[src/rtl/i2c_cmd_ctrl.sv]
// CPU-bus command front end for the I2C master: queues single-byte commands,
// runs one en/ready handshake per command and captures read bytes for the CPU.
module i2c_cmd_ctrl #(
    parameter int FIFO_DEPTH     = 4,
    parameter int TIMEOUT_CYCLES = 16384
) (
    input  logic        clk,
    input  logic        rst,
    input  logic [3:0]  bus_addr,
    input  logic [31:0] bus_wdata,
    input  logic        bus_we,
    input  logic        bus_re,
    output logic [31:0] bus_rdata,
    output logic [6:0]  i2c_addr,
    output logic [7:0]  i2c_data,
    output logic        i2c_rw,
    output logic        i2c_en,
    input  logic [7:0]  i2c_data_out,
    input  logic        i2c_ready,
    output logic        irq
);
    localparam int PTR_W = $clog2(FIFO_DEPTH);
    localparam int CNT_W = PTR_W + 1;
    localparam int TMO_W = $clog2(TIMEOUT_CYCLES);
    localparam logic [CNT_W-1:0] DEPTH_C  = CNT_W'(FIFO_DEPTH);
    localparam logic [TMO_W-1:0] TMO_LAST = TMO_W'(TIMEOUT_CYCLES - 1);

    // IDLE: waiting for a command; REQ: en held until master leaves idle;
    // BUSY: waiting for master ready; DONE: capture read byte.
    typedef enum logic [1:0] {S_IDLE, S_REQ, S_BUSY, S_DONE} state_t;

    state_t            state_q, state_d;
    logic              rdy_m_q, rdy_s_q;
    logic [15:0]       fifo_q [FIFO_DEPTH];
    logic [15:0]       fifo_d [FIFO_DEPTH];
    logic [PTR_W-1:0]  wr_ptr_q, wr_ptr_d, rd_ptr_q, rd_ptr_d;
    logic [CNT_W-1:0]  count_q, count_d;
    logic [TMO_W-1:0]  tmo_q, tmo_d;
    logic [6:0]        addr_q, addr_d;
    logic [7:0]        data_q, data_d;
    logic              rw_q, rw_d, en_q, en_d;
    logic [7:0]        rxdata_q, rxdata_d;
    logic              rx_valid_q, rx_valid_d;
    logic              ovf_q, ovf_d;
    logic              tmo_err_q, tmo_err_d;
    logic [31:0]       rdata_q, rdata_d;

    logic cmd_wr, stat_wr, rx_rd, full, empty, push, pop, capture, tmo_hit;
    logic [31:0] status;
    logic unused_wdata;

    assign unused_wdata = ^bus_wdata[31:16];

    always_comb begin
        full    = (count_q == DEPTH_C);
        empty   = (count_q == '0);
        cmd_wr  = bus_we && (bus_addr == 4'h0);
        stat_wr = bus_we && (bus_addr == 4'h4);
        rx_rd   = bus_re && (bus_addr == 4'h8);
        push    = cmd_wr && !full;
        pop     = (state_q == S_IDLE) && !empty && rdy_s_q;
        status  = {19'b0, 5'(count_q), 2'b0, tmo_err_q, ovf_q, rx_valid_q,
                   empty, full, state_q != S_IDLE};
    end

    always_comb begin
        fifo_d   = fifo_q;
        wr_ptr_d = wr_ptr_q;
        rd_ptr_d = rd_ptr_q;
        count_d  = count_q;
        if (push) begin
            fifo_d[wr_ptr_q] = bus_wdata[15:0];
            wr_ptr_d         = wr_ptr_q + PTR_W'(1);
        end
        if (pop) begin
            rd_ptr_d = rd_ptr_q + PTR_W'(1);
        end
        case ({push, pop})
            2'b10:   count_d = count_q + CNT_W'(1);
            2'b01:   count_d = count_q - CNT_W'(1);
            default: count_d = count_q;
        endcase
    end

    always_comb begin
        state_d = state_q;
        addr_d  = addr_q;
        data_d  = data_q;
        rw_d    = rw_q;
        en_d    = en_q;
        tmo_d   = tmo_q;
        capture = 1'b0;
        tmo_hit = 1'b0;
        case (state_q)
            S_IDLE: begin
                if (pop) begin
                    {data_d, rw_d, addr_d} = fifo_q[rd_ptr_q];
                    en_d    = 1'b1;
                    tmo_d   = '0;
                    state_d = S_REQ;
                end
            end
            S_REQ, S_BUSY: begin
                if (tmo_q == TMO_LAST) begin
                    en_d    = 1'b0;
                    tmo_hit = 1'b1;
                    state_d = S_IDLE;
                end else begin
                    if (tmo_q != '1) begin
                        tmo_d = tmo_q + TMO_W'(1);
                    end
                    // Dropping en as soon as the master leaves idle keeps it from chaining bytes.
                    if (state_q == S_REQ && !rdy_s_q) begin
                        en_d    = 1'b0;
                        state_d = S_BUSY;
                    end else if (state_q == S_BUSY && rdy_s_q) begin
                        state_d = S_DONE;
                    end
                end
            end
            S_DONE: begin
                capture = rw_q;
                state_d = S_IDLE;
            end
            default: state_d = S_IDLE;
        endcase
    end

    always_comb begin
        rxdata_d   = capture ? i2c_data_out : rxdata_q;
        rx_valid_d = rx_valid_q;
        ovf_d      = ovf_q;
        tmo_err_d  = tmo_err_q;
        if (stat_wr && bus_wdata[3]) rx_valid_d = 1'b0;
        if (stat_wr && bus_wdata[4]) ovf_d      = 1'b0;
        if (stat_wr && bus_wdata[5]) tmo_err_d  = 1'b0;
        if (rx_rd)                   rx_valid_d = 1'b0;
        if (capture)                 rx_valid_d = 1'b1;
        if (cmd_wr && full)          ovf_d      = 1'b1;
        if (tmo_hit)                 tmo_err_d  = 1'b1;

        rdata_d = rdata_q;
        if (bus_re) begin
            case (bus_addr)
                4'h4:    rdata_d = status;
                4'h8:    rdata_d = {24'b0, rxdata_q};
                default: rdata_d = 32'b0;
            endcase
        end
    end

    always_ff @(posedge clk) begin
        if (!rst) begin
            state_q    <= S_IDLE;
            rdy_m_q    <= 1'b0;
            rdy_s_q    <= 1'b0;
            fifo_q     <= '{default: '0};
            wr_ptr_q   <= '0;
            rd_ptr_q   <= '0;
            count_q    <= '0;
            tmo_q      <= '0;
            addr_q     <= '0;
            data_q     <= '0;
            rw_q       <= 1'b0;
            en_q       <= 1'b0;
            rxdata_q   <= '0;
            rx_valid_q <= 1'b0;
            ovf_q      <= 1'b0;
            tmo_err_q  <= 1'b0;
            rdata_q    <= '0;
        end else begin
            state_q    <= state_d;
            rdy_m_q    <= i2c_ready;
            rdy_s_q    <= rdy_m_q;
            fifo_q     <= fifo_d;
            wr_ptr_q   <= wr_ptr_d;
            rd_ptr_q   <= rd_ptr_d;
            count_q    <= count_d;
            tmo_q      <= tmo_d;
            addr_q     <= addr_d;
            data_q     <= data_d;
            rw_q       <= rw_d;
            en_q       <= en_d;
            rxdata_q   <= rxdata_d;
            rx_valid_q <= rx_valid_d;
            ovf_q      <= ovf_d;
            tmo_err_q  <= tmo_err_d;
            rdata_q    <= rdata_d;
        end
    end

    assign i2c_addr  = addr_q;
    assign i2c_data  = data_q;
    assign i2c_rw    = rw_q;
    assign i2c_en    = en_q;
    assign bus_rdata = rdata_q;
    assign irq       = rx_valid_q | tmo_err_q;

endmodule

[config.mk]
export PLATFORM = asap7
export DESIGN_NAME = i2c_cmd_ctrl
export DESIGN_NICKNAME = d
export VERILOG_FILES = /design/src/rtl/i2c_cmd_ctrl.sv
export SDC_FILE = /design/constraint.sdc
export NUM_CORES = 1
export LEC_CHECK = 0
export ABC_CLOCK_PERIOD_IN_PS = 520
export BUFFER_PORTS_ARGS = -buffer_cell BUFx4_ASAP7_75t_R
export CAP_MARGIN = 20
export CORE_MARGIN = 1.2
export CORE_UTILIZATION = 62
export CORNER = TC
export CTS_CLUSTER_SIZE = 40
export DETAILED_ROUTE_END_ITERATION = 16
export GPL_TIMING_DRIVEN = 0
export PLACE_DENSITY = 0.95
export SLEW_MARGIN = 20
export SYNTH_ARGS = -nofsm -noshare
export SYNTH_HDL_FRONTEND = slang
export SYNTH_SLANG_ARGS = --single-unit
[constraint.sdc]
# times in ps, capacitances in fF
create_clock -name clk -period 520 [get_ports clk]
set_input_delay 26 -clock clk [delete_from_list [all_inputs] [get_ports clk]]
set_output_delay 26 -clock clk [all_outputs]
set_load 0.5 [all_outputs]
-- After elaboration in Yosys (flattened, before gate mapping)
Index checks and enable logic that the tools add are counted.
- input port bits: 49
- register bits: 149
- memories kept: 0
- bits in latches: 0
- memory bits (read-only): 0
- bits in writable memories: 0
- eq/ne operators: 15
- shifts and indexed selects: 0
- bitwise gates (word level): 3
- multiply operators: 0
- muxes and demuxes: 31
- add/subtract/negate cells: 5
- divide/modulo/power cells: 0
- reductions and logical operators: 30
- order comparisons: 3
- operators by type and width (cell ; number):
    bitwise mux 64 bit ; 1
    2-to-1 mux 16 bit ; 3
    2-to-1 mux 14 bit ; 3
    binary-select mux 16 bit (select 2 bit) ; 1
    demux 16 bit (select 2 bit) ; 1
    one-hot mux 14 bit (2 select lines) ; 1
    one-hot mux 11 bit (2 select lines) ; 1
    adder 14 x 1 -> 14 bit (second input constant) ; 1
    equality test 14 bit (second input constant) ; 1
    != test 14 bit (second input constant) ; 1
    logical AND 1 bit ; 13
    2-to-1 mux 1 bit ; 13
    nonzero test 2 bit ; 5
    2-to-1 mux 2 bit ; 4
    equality test 2 bit (second input constant) ; 3
    >= comparator 3 bit (second input constant) ; 2
    != test 2 bit (second input constant) ; 3
    NOT 2 -> 3 bit ; 2
    one-hot mux 2 bit (3 select lines) ; 1
    one-hot mux 3 bit (2 select lines) ; 1
    adder 2 x 1 -> 2 bit (second input constant) ; 2
    equality test 2 x 1 -> 1 bit (second input constant) ; 2
    equality test 4 x 3 -> 1 bit (second input constant) ; 1
    equality test 4 bit (second input constant) ; 1
    17 further kinds ; 20

-- Logic depth before layout (Yosys ltp)
Gate-level depths: netlist of the first run.
- depth in word-level cells: 6
- mapped depth: 8
- gate-level depth less buffers: 5

-- Worst setup path after synthesis of the first run
OpenSTA, ideal clock, no wires.
- path kind: flip-flop to flip-flop
- from: reg tmo_q[1]
- to: reg tmo_q[11]
- required time: 499.8 ps
- stages on the path, launching flop included: 8
- setup slack: 216.1 ps
- arrival time: 283.7 ps
- buffers on the path: 2
- period minus slack after synthesis: 303.9 ps
- cell sequence: DFFHQNx1 OR5x1 BUFx6f OR4x1 BUFx6f OAI21x1 AO221x1 AND3x2
- word-level cells in the longest chain between the ends: 4
- elaborated cells between the ends (all ways): 9
- those cells by class: 1 x add/sub; 4 x eq/ne; 3 x mux; 1 x reduce/logical
- RTL lines (element ; RTL line ; source):
    from (decl) ; 38 ; logic [TMO_W-1:0] tmo_q, tmo_d;
    from (signal assigned) ; 179 ; tmo_q <= tmo_d;
    adder 14 x 1 -> 14 bit ; 110 ; tmo_d = tmo_q + TMO_W'(1);
    2-to-1 mux 14 bit ; 109 ; if (tmo_q != '1) begin
    2-to-1 mux 14 bit ; 104 ; if (tmo_q == TMO_LAST) begin
    one-hot mux 14 bit (2 select lines) ; 94 ; case (state_q)
Parallel ways exist; a longest one is shown, timed or not. The select of a mux whose other input is x is not followed.
A chain may end at the register's enable or synchronous reset.

-- Worst setup path after layout of the first run
- from: reg tmo_q[0]
- to: reg tmo_q[11]
The elaborated chain is that of the path after synthesis.

==> results.yml, run 1 <==
final_layout:
  drive_gt1_frac: 0.4657
  nets: 895
  post-route-util: 0.7774
  fillCellCount: 560
  fin_cells: 945
  diodes: 0
  syn2layout_area_growth_pct: 21.61
sta:
  finClkSkew_ps: 5.319
  worst_pin_slew_ps: 73.65
  maxSlewHeadroom: 0.7698
  timing.final.crit_share: 0.6260
  tns_ps: 0
  final.min_clock_period_ps: 325.5
  rsz0062_at_grt: "false"
  layout_setup_ws_ps: 194.5
  drv_slew: 0
  hold_violations: 0
  max_freq_ghz: 3.072
  setup_violations: 0
power:
  vdd_ir_drop_max_uv: 3025
  p_per_area_nw_per_um2: 5941
  leakagePower_nw: 113.1
synth:
  ys_seq_area_frac: 0.4234
  ys_ff_latch: 128
  yosysTopAreaCell: "DFFHQNx1"
  synth_comb_area_leader: "compound AO/OA/AOI/OAI gates"
  synth_area_leaders: "DFFHQNx1 42%, OA211x2 15%, NAND2x1 11%, BUFx2 5.5%, INVx1 4.2%"
  synth_cells: 687
  yosys.area_share.simple: 0.2099
  synth_compound_area_frac: 0.2396
  yosysUniqueCellTypes: 34
  netlist_area_um2: 88.17
  ys_warn_count: 1
  synth_top_area_share: 0.4234
  syn_area_per_cell_um2: 0.1283
  synth-xor-area-share: 0.02067
  synth_fa_ha_area_frac: 0
worst_setup_path:
  worstSetupStartpointType: "register"
  arrival_ps: 395
  crit_type: "reg2reg"
  required_ps: 589
  crit_fanout: 9
  end_kind: "register"
place:
  dp_hpwl_um: 1379
  portBuffers: 61
  preCtsSetupSlack_ps: 196.6
  dp_cells: 854
  place.gp.congestion: 0.5497
routing:
  wl_m3_um: 1102
  drc_errors: 0
  drt_iter0_drc: 191
  wl_m2_um: 692
  drtPass1Iterations: 4
  viasPerCell: 7.458
  vias: 7048
  routed_wl_um: 2094
  ant_nets: 0
  wire_per_inst_um: 2.216
  wl_m4_um: 232
floorplan:
  fp.dieH_um: 14.32
  io_pins: 99
  rows: 43
  core-area_um2: 137.9
  initial_core_util: 0.6392
  die_x_um: 14.32
  dieArea_um2: 205.2
clock_tree:
  clock_latency_ps: 85
  cts_resized: 0
  clockBufferDepth: 2
  h-tree-depth: 4
  clkSinkCount: 128
  numCtsBuffers: 17
  clk_pin_slew_ps: 15
  cts_tree: "done"
  cts-root-buf: "BUFx4"
global_routing:
  grt_start_max_net_pins: 17
  grt.overflow.total: 0
  grt_usage: 0.1224
  grt_pass1_wl_um: 3237
  grt_pass1_vias: 6435
worst_hold_path:
  hold_path_class: "in2reg"
outcome:
  status: "finished clean"
flow_run:
  drv_cap: 0
[cell families after synthesis]
logic type,Yosys count
AOI/OAI and AO/OA,182
xor gates and xnor gates,11
buffers and inverters,159
DFF,128
other,1
and+or+nand+nor,206
[path summary, 6_finish.rpt]
| kind | startpoint | to | slack, ps | cells after the start |
|---|---|---|---|---|
| setup / recovery | tmo_q[0] | tmo_q[11] | 194 | 7 |
| hold / removal | bus_we | tmo_err_q | 4 | 4 |
| setup reg to reg | tmo_q[0] | tmo_q[11] | 194 | 7 |
| hold reg to reg | rdy_m_q | rdy_s_q | 51 | 1 |
[cells in the mapped netlist]
library cell  instances
NOR3x1                2
INVx1                85
AND4x1                3
NOR2x1               12
OR4x2                 1
AO21x1               18
OAI21x1               7
BUFx2                66
AND2x2               21
OR4x1                 8
AOI21x1               7
AOI211x1              2
AND3x1               18
AO32x1                1
OR2x2                 3
OA21x2               21
NAND2x1             114
BUFx6f                2
OR3x1                18
TIELOx1               1
OR3x2                 1
DFFHQNx1            128
OA211x2             113
XNOR2x1               4
OAI22x1               6
AND3x2                1
OA222x2               5
AND5x1                1
BUFx3                 6
OR5x1                 3
XNOR2x2               6
XOR2x2                1
AO221x1               1
AO31x2                1
[area by class of cell]
class | instances | area (um2) | share of cell area
Multi-Input combinational cell | 399 | 41.45 | 0.3866
Sequential cell | 128 | 37.32 | 0.3481
Timing Repair Buffer | 120 | 10.53 | 0.09818
Buffer | 74 | 5.628 | 0.05249
Clock buffer | 25 | 4.607 | 0.04297
Inverter | 85 | 3.718 | 0.03468
Tap cell | 86 | 2.508 | 0.02339
Tie cell | 21 | 0.9185 | 0.008567
Clock inverter | 7 | 0.5395 | 0.005031
[placed cells by master, fill, tap and decap left out, types with 8 or more instances in the layout]
| cell | Yosys | routed |
|---|---|---|
| BUFx2 | 66 | 128 |
| DFFHQNx1 | 128 | 128 |
| NAND2x1 | 114 | 114 |
| OA211x2 | 113 | 113 |
| INVx1 | 85 | 85 |
| BUFx4 | 0 | 62 |
| AND2x2 | 21 | 21 |
| OA21x2 | 21 | 21 |
| TIELOx1 | 1 | 21 |
| BUFx10 | 0 | 21 |
| AND3x1 | 18 | 18 |
| OR3x1 | 18 | 18 |
| AO21x1 | 18 | 18 |
| NOR2x1 | 12 | 12 |
| OR4x1 | 8 | 8 |
[per-stage QoR]
| stage | hold WS [ps] | total power, mW | cell area [um2] |
|---|---|---|---|
| CTS | 0.04805 | 0.6338 | 106.7 |
| finish | 4.070 | 0.6370 | 107.2 |
| global route | 1.356 | 0.6469 | 107.2 |
| detailed placement | 51.63 | 0.3322 | 97.77 |
| global placement | 50.76 | 0.3317 | 97.77 |
| floorplan | 32.05 | 0.3202 | 89.04 |
[sequential cells by signal, indices dropped and copies added, names as in the netlist, 2 cells and up]
register	cells
bus_rdata	11
count_q	3
fifo_q	64
i2c_addr	7
i2c_data	8
rd_ptr_q	2
rxdata_q	8
state_q	2
tmo_q	14
wr_ptr_q	2
[layer usage]
metal	global-route usage	vias up	share of wire
M1	-	2601	-
M3	0.2688	598	0.53
M7	0	-	0
M4	0.03465	88	0.11
M6	0	0	0
M5	0.03337	0	0.032
M2	0.2542	3761	0.33
[critical path, stage by stage, from the launching register on]
cell and delay, ps:
DFFHQNx1 68, OR5x1 50, BUFx6f 24, OR4x1 39
BUFx6f 23, OAI21x1 35, AO221x1 40, AND3x2 28
[power breakdown]
group | internal, mW | switching [mW] | leakage (nW)
combinational | 0.0190 | 0.0166 | 77.8
clock | 0.185 | 0.120 | 7.36
sequential | 0.295 | 0.00113 | 28.0
total | 0.499 | 0.138 | 113
[what timing repair did]
| item | 4_1_cts | 5_1_grt |
|---|---|---|
| setup buffers | 0 | 0 |
| endpoints found under the hold margin | 80 | 18 |
| hold buffers | 52 | 7 |
(Power assumes the default switching activity.)
==> run 2, diff against run 1 <==
Settings changed: ABC_CLOCK_PERIOD_IN_PS 520 to 330, CORE_UTILIZATION 62 to 58, PLACE_DENSITY 0.95 to 0.91.
Clock period 520 ps to 330 ps, I/O delays scaled along.
==> run 2 against run 1 <==
  * Sequential share of layout area grew 0.066 points
  * Setup slack lost 190 ps
  * Die area grew 5.7%
  * Clock skew shrank 0.52 ps
  * Register-to-register slack lost 190 ps
  * First-iteration DRC count shrank 43%
  * Largest cell class unchanged
==> results.yml, run 2 (synthesized netlist as in run 1, its figures left out) <==
floorplan:
  initial_core_util: 0.5920
  dieArea_um2: 216.9
  fp.dieH_um: 14.73
  die_x_um: 14.73
  core-area_um2: 148.9
  rows: 45
  io_pins: 99
power:
  p_per_area_nw_per_um2: 9238
  leakagePower_nw: 112.8
  vdd_ir_drop_max_uv: 3730
sta:
  maxSlewHeadroom: 0.7600
  rsz0062_at_grt: "false"
  setup_violations: 0
  drv_slew: 0
  final.min_clock_period_ps: 321.0
  timing.final.crit_share: 0.9727
  tns_ps: 0
  worst_pin_slew_ps: 76.81
  max_freq_ghz: 3.115
  hold_violations: 0
  finClkSkew_ps: 4.803
final_layout:
  diodes: 0
  drive_gt1_frac: 0.4638
  regMostFlops: "fifo_q"
  syn2layout_area_growth_pct: 21.38
  fin_cells: 946
  nets: 893
  fin_area_um2: 107.0
  layout_common_cells: "128 x BUFx2, 128 x DFFHQNx1, 114 x NAND2x1"
  largest_reg_flops: 64
worst_setup_path:
  endpoint: "tmo_q[11]"
  arrival_ps: 390
  crit_family: "simple AND/OR/NAND/NOR gates"
  required_ps: 399
  crit_cells: 7
  cp_common_cell: "BUFx6f"
  path_buf_inv: 2
  cpPeakStageDelay_ps: 68
  end_kind: "register"
  cp_cell_sequence: "OR5x1, BUFx6f, OR4x1, BUFx6f, OAI21x1, AO221x1, AND3x2"
  ff2ff_setup_slack_ps: 9
  crit_type: "reg2reg"
  worstSetupStartpointType: "register"
  critical_path.slowest_cell: "DFFHQNx1"
  crit_fanout: 9
  critPathLaunch: "tmo_q[0]"
  r2r_start: "tmo_q[0]"
  rr_worst_depth: 7
  r2r_end: "tmo_q[11]"
worst_hold_path:
  hold_path_startpoint: "bus_we"
  hold_path_class: "in2reg"
global_routing:
  grt_pass1_vias: 6550
  grt_pass1_wl_um: 3184
  grt_start_max_net_pins: 17
  grt.overflow.total: 0
  grt_usage: 0.1169
routing:
  drtPass1Iterations: 4
  drt_iter0_drc: 108
  wl_m2_um: 660
  wire_per_inst_um: 2.143
  drc_errors: 0
  wl_m4_um: 229
  viasPerCell: 7.241
  routed_wl_um: 2027
  wl_m3_um: 1074
  vias: 6850
  ant_nets: 0
clock_tree:
  clockBufferDepth: 2
  cts_setup_buffers: 0
  clock_latency_ps: 84
  h-tree-depth: 4
  cts-root-buf: "BUFx4"
  numCtsBuffers: 17
  cts_resized: 0
  clkSinkCount: 128
  clk_pin_slew_ps: 14
  cts_tree: "done"
flow_run:
  drv_cap: 0
place:
  dp_cells: 858
  dp_hpwl_um: 1390
  place.gp.congestion: 0.5613
  post_dp_cell_area_um2: 97.89
  portBuffers: 61
outcome:
  status: "finished clean"
## run 2: cell count changes in the layout (fill, tap and decap cells not counted)
cell | before | now
BUFx4f | 0 | 5
INVx3 | 6 | 3
BUFx24 | 0 | 1
INVx5 | 1 | 0
BUFx10 | 21 | 16
## run 2: tightest hold or removal path, stage by stage
cell and delay, ps:
BUFx4 20, AND2x2 23, AOI211x1 17, OA21x2 23
## run 2: what timing repair did
action	CTS	global route
setup endpoints to repair	0	0
hold buffers	57	0
hold endpoints to repair	80	0
## run 2: power breakdown
part	switching, mW	leakage (nW)	total (mW)	internal [mW]
Combinational	0.0253	77.8	0.0548	0.0294
Sequential	0.00172	28.0	0.467	0.465
Clock	0.180	7.00	0.467	0.287
Total	0.207	113	0.989	0.782
## run 2: layout make-up
type	count	area, um2
clock buffer	28	4.753
multi-input combinational	399	41.45
clock inverter	3	0.2187
buffer	74	5.628
tap	90	2.624
sequential	128	37.32
fill	696	41.92
inverter	85	3.718
tie	21	0.9185
timing repair buffer	118	10.38
## run 2: routing by layer
metal,GRT usage,vias up
M1,-,2596
M3,0.2607,480
M7,0,-
M5,0.02911,2
M4,0.03451,74
M2,0.2390,3698
M6,0,0
## run 2: how the worst min path moves through the flow
stage,slack (ps),depth (start not counted),end
global route,0.7,4,rx_valid_q
finish,4,4,rx_valid_q
global placement,47,2,rdy_m_q
CTS,2,4,rx_valid_q
detailed placement,47,2,rdy_m_q
floorplan,23,1,rdy_m_q
## run 2: stage by stage
| step | power (mW) | util | hold slack, ps | setup slack, ps |
|---|---|---|---|---|
| floorplan | 0.5045 | - | 22.55 | 26.10 |
| global placement | 0.5227 | 0.6573 | 47.25 | 14.37 |
| detailed placement | 0.5233 | 0.6573 | 47.47 | 10.04 |
| CTS | 0.9870 | 0.7186 | 2.455 | 11.53 |
| global route | 1.006 | 0.7186 | 0.7384 | 0.5927 |
| finish | 0.9887 | 0.7186 | 3.527 | 8.997 |
==> run 3, diff against run 2 <==
Settings changed: CORE_UTILIZATION 58 to 30, PLACE_DENSITY 0.91 to 0.58.
==> run 3 against run 2 <==
  * Non-clock buffer count increased by 4
  * Via count decreased by 4.7%
  * Fmax increased by 0.32%
  * Critical endpoint unchanged
==> results.yml, run 3 (synthesized netlist as in run 1, its figures left out) <==
final_layout:
  layout_common_cells: "128 x DFFHQNx1, 127 x BUFx2, 114 x NAND2x1"
  final_common_cell: "DFFHQNx1"
  syn2layout_area_growth_pct: 24.09
  nets: 897
  diodes: 0
  largest_reg_flops: 64
  fin_cells: 985
  regMostFlops: "fifo_q"
  drive_gt1_frac: 0.4669
place:
  dp_cells: 892
  portBuffers: 61
  dp_hpwl_um: 1470
  place.gp.congestion: 0.5512
  preCtsSetupSlack_ps: 8.887
sta:
  tns_ps: 0
  maxSlewHeadroom: 0.7596
  timing.final.crit_share: 0.9696
  layout_setup_ws_ps: 10.02
  hold_violations: 0
  setup_violations: 0
  finClkSkew_ps: 6.026
  rsz0062_at_grt: "false"
  worst_pin_slew_ps: 76.94
  max_freq_ghz: 3.125
  drv_slew: 0
  final.min_clock_period_ps: 320.0
worst_setup_path:
  crit_fanout: 9
  end_kind: "register"
  arrival_ps: 388
  required_ps: 398
  worstSetupStartpointType: "register"
  crit_type: "reg2reg"
clock_tree:
  clockBufferDepth: 2
  cts_resized: 0
  clock_latency_ps: 85
  cts_tree: "done"
  h-tree-depth: 4
  clk_pin_slew_ps: 15
  cts-root-buf: "BUFx4"
  numCtsBuffers: 17
  clkSinkCount: 128
power:
  vdd_ir_drop_max_uv: 3523
  fin_total_pwr_mw: 1.075
  p_per_area_nw_per_um2: 9825
  leakagePower_nw: 115.5
floorplan:
  initial_core_util: 0.3086
  dieArea_um2: 381.9
  io_pins: 99
  rows: 62
  fp.dieH_um: 19.54
  die_x_um: 19.54
  core-area_um2: 285.7
global_routing:
  grt_usage: 0.06625
  grt.overflow.total: 0
  grt_pass1_wl_um: 3161
  grt_start_max_net_pins: 17
  grt_pass1_vias: 5734
routing:
  vias: 6530
  drc_errors: 0
  wl_m2_um: 932
  viasPerCell: 6.629
  wire_per_inst_um: 2.150
  drt_iter0_drc: 177
  drtPass1Iterations: 3
  ant_nets: 0
  routed_wl_um: 2118
  wl_m3_um: 966
  wl_m4_um: 167
outcome:
  status: "finished clean"
flow_run:
  drv_cap: 0
worst_hold_path:
  hold_path_class: "in2reg"
==> run 3: path summary, 6_finish.rpt <==
path                               start    endpoint  cells past startpoint  slack [ps]
worst max-delay path            tmo_q[1]   tmo_q[11]                      7          10
worst min-delay path              bus_we  rx_valid_q                      4           3
worst max register to register  tmo_q[1]   tmo_q[11]                      7          10
worst min register to register   rdy_m_q     rdy_s_q                      1          50
==> run 3: routing by layer <==
metal  vias to the layer above  global-route usage  part of all wire
M1                        2605                   -                 -
M2                        3532              0.1631              0.44
M3                         333              0.1250              0.46
M4                          60             0.01982             0.079
M5                           0             0.01528             0.025
M6                           0                   0                 0
M7                           -                   0                 0
==> run 3: final cells by class <==
class,instances,area (um2)
Clock inverter,4,0.3208
Fill cell,1422,176.2
Multi-Input combinational cell,399,41.45
Clock buffer,28,5.701
Sequential cell,128,37.32
Buffer,74,5.628
Inverter,85,3.718
Tie cell,21,0.9185
Timing Repair Buffer,122,10.73
Tap cell,124,3.616
==> run 3: stage by stage <==
| stage | instance area (um2) | util | hold slack [ps] |
|---|---|---|---|
| global placement | 98.88 | 0.3462 | 47.72 |
| CTS | 109.1 | 0.3818 | 0.4706 |
| detailed placement | 98.88 | 0.3462 | 47.71 |
| floorplan | 89.04 | - | 22.55 |
| finish | 109.4 | 0.3830 | 3.113 |
| global route | 109.4 | 0.3830 | 2.405 |
==> run 3: repair_timing <==
action                                  4_1_cts  5_1_grt
endpoints found under the hold margin        80        0
hold buffers                                 57        0
setup buffers                                 0        4
endpoints found under the setup margin        0        1
==> run 3: worst max-delay path, cell delays in order, from the launching register on <==
cell and delay (ps):
DFFHQNx1 66, OR5x1 52, BUFx6f 24, OR4x1 40, BUFx6f 23, OAI21x1 32
AO221x1 38, AND3x2 28
==> run 3: power breakdown <==
part	switching, mW	internal, mW	total, mW
Sequential	0.00166	0.465	0.466
Clock	0.191	0.362	0.553
Combinational	0.0256	0.0294	0.0551
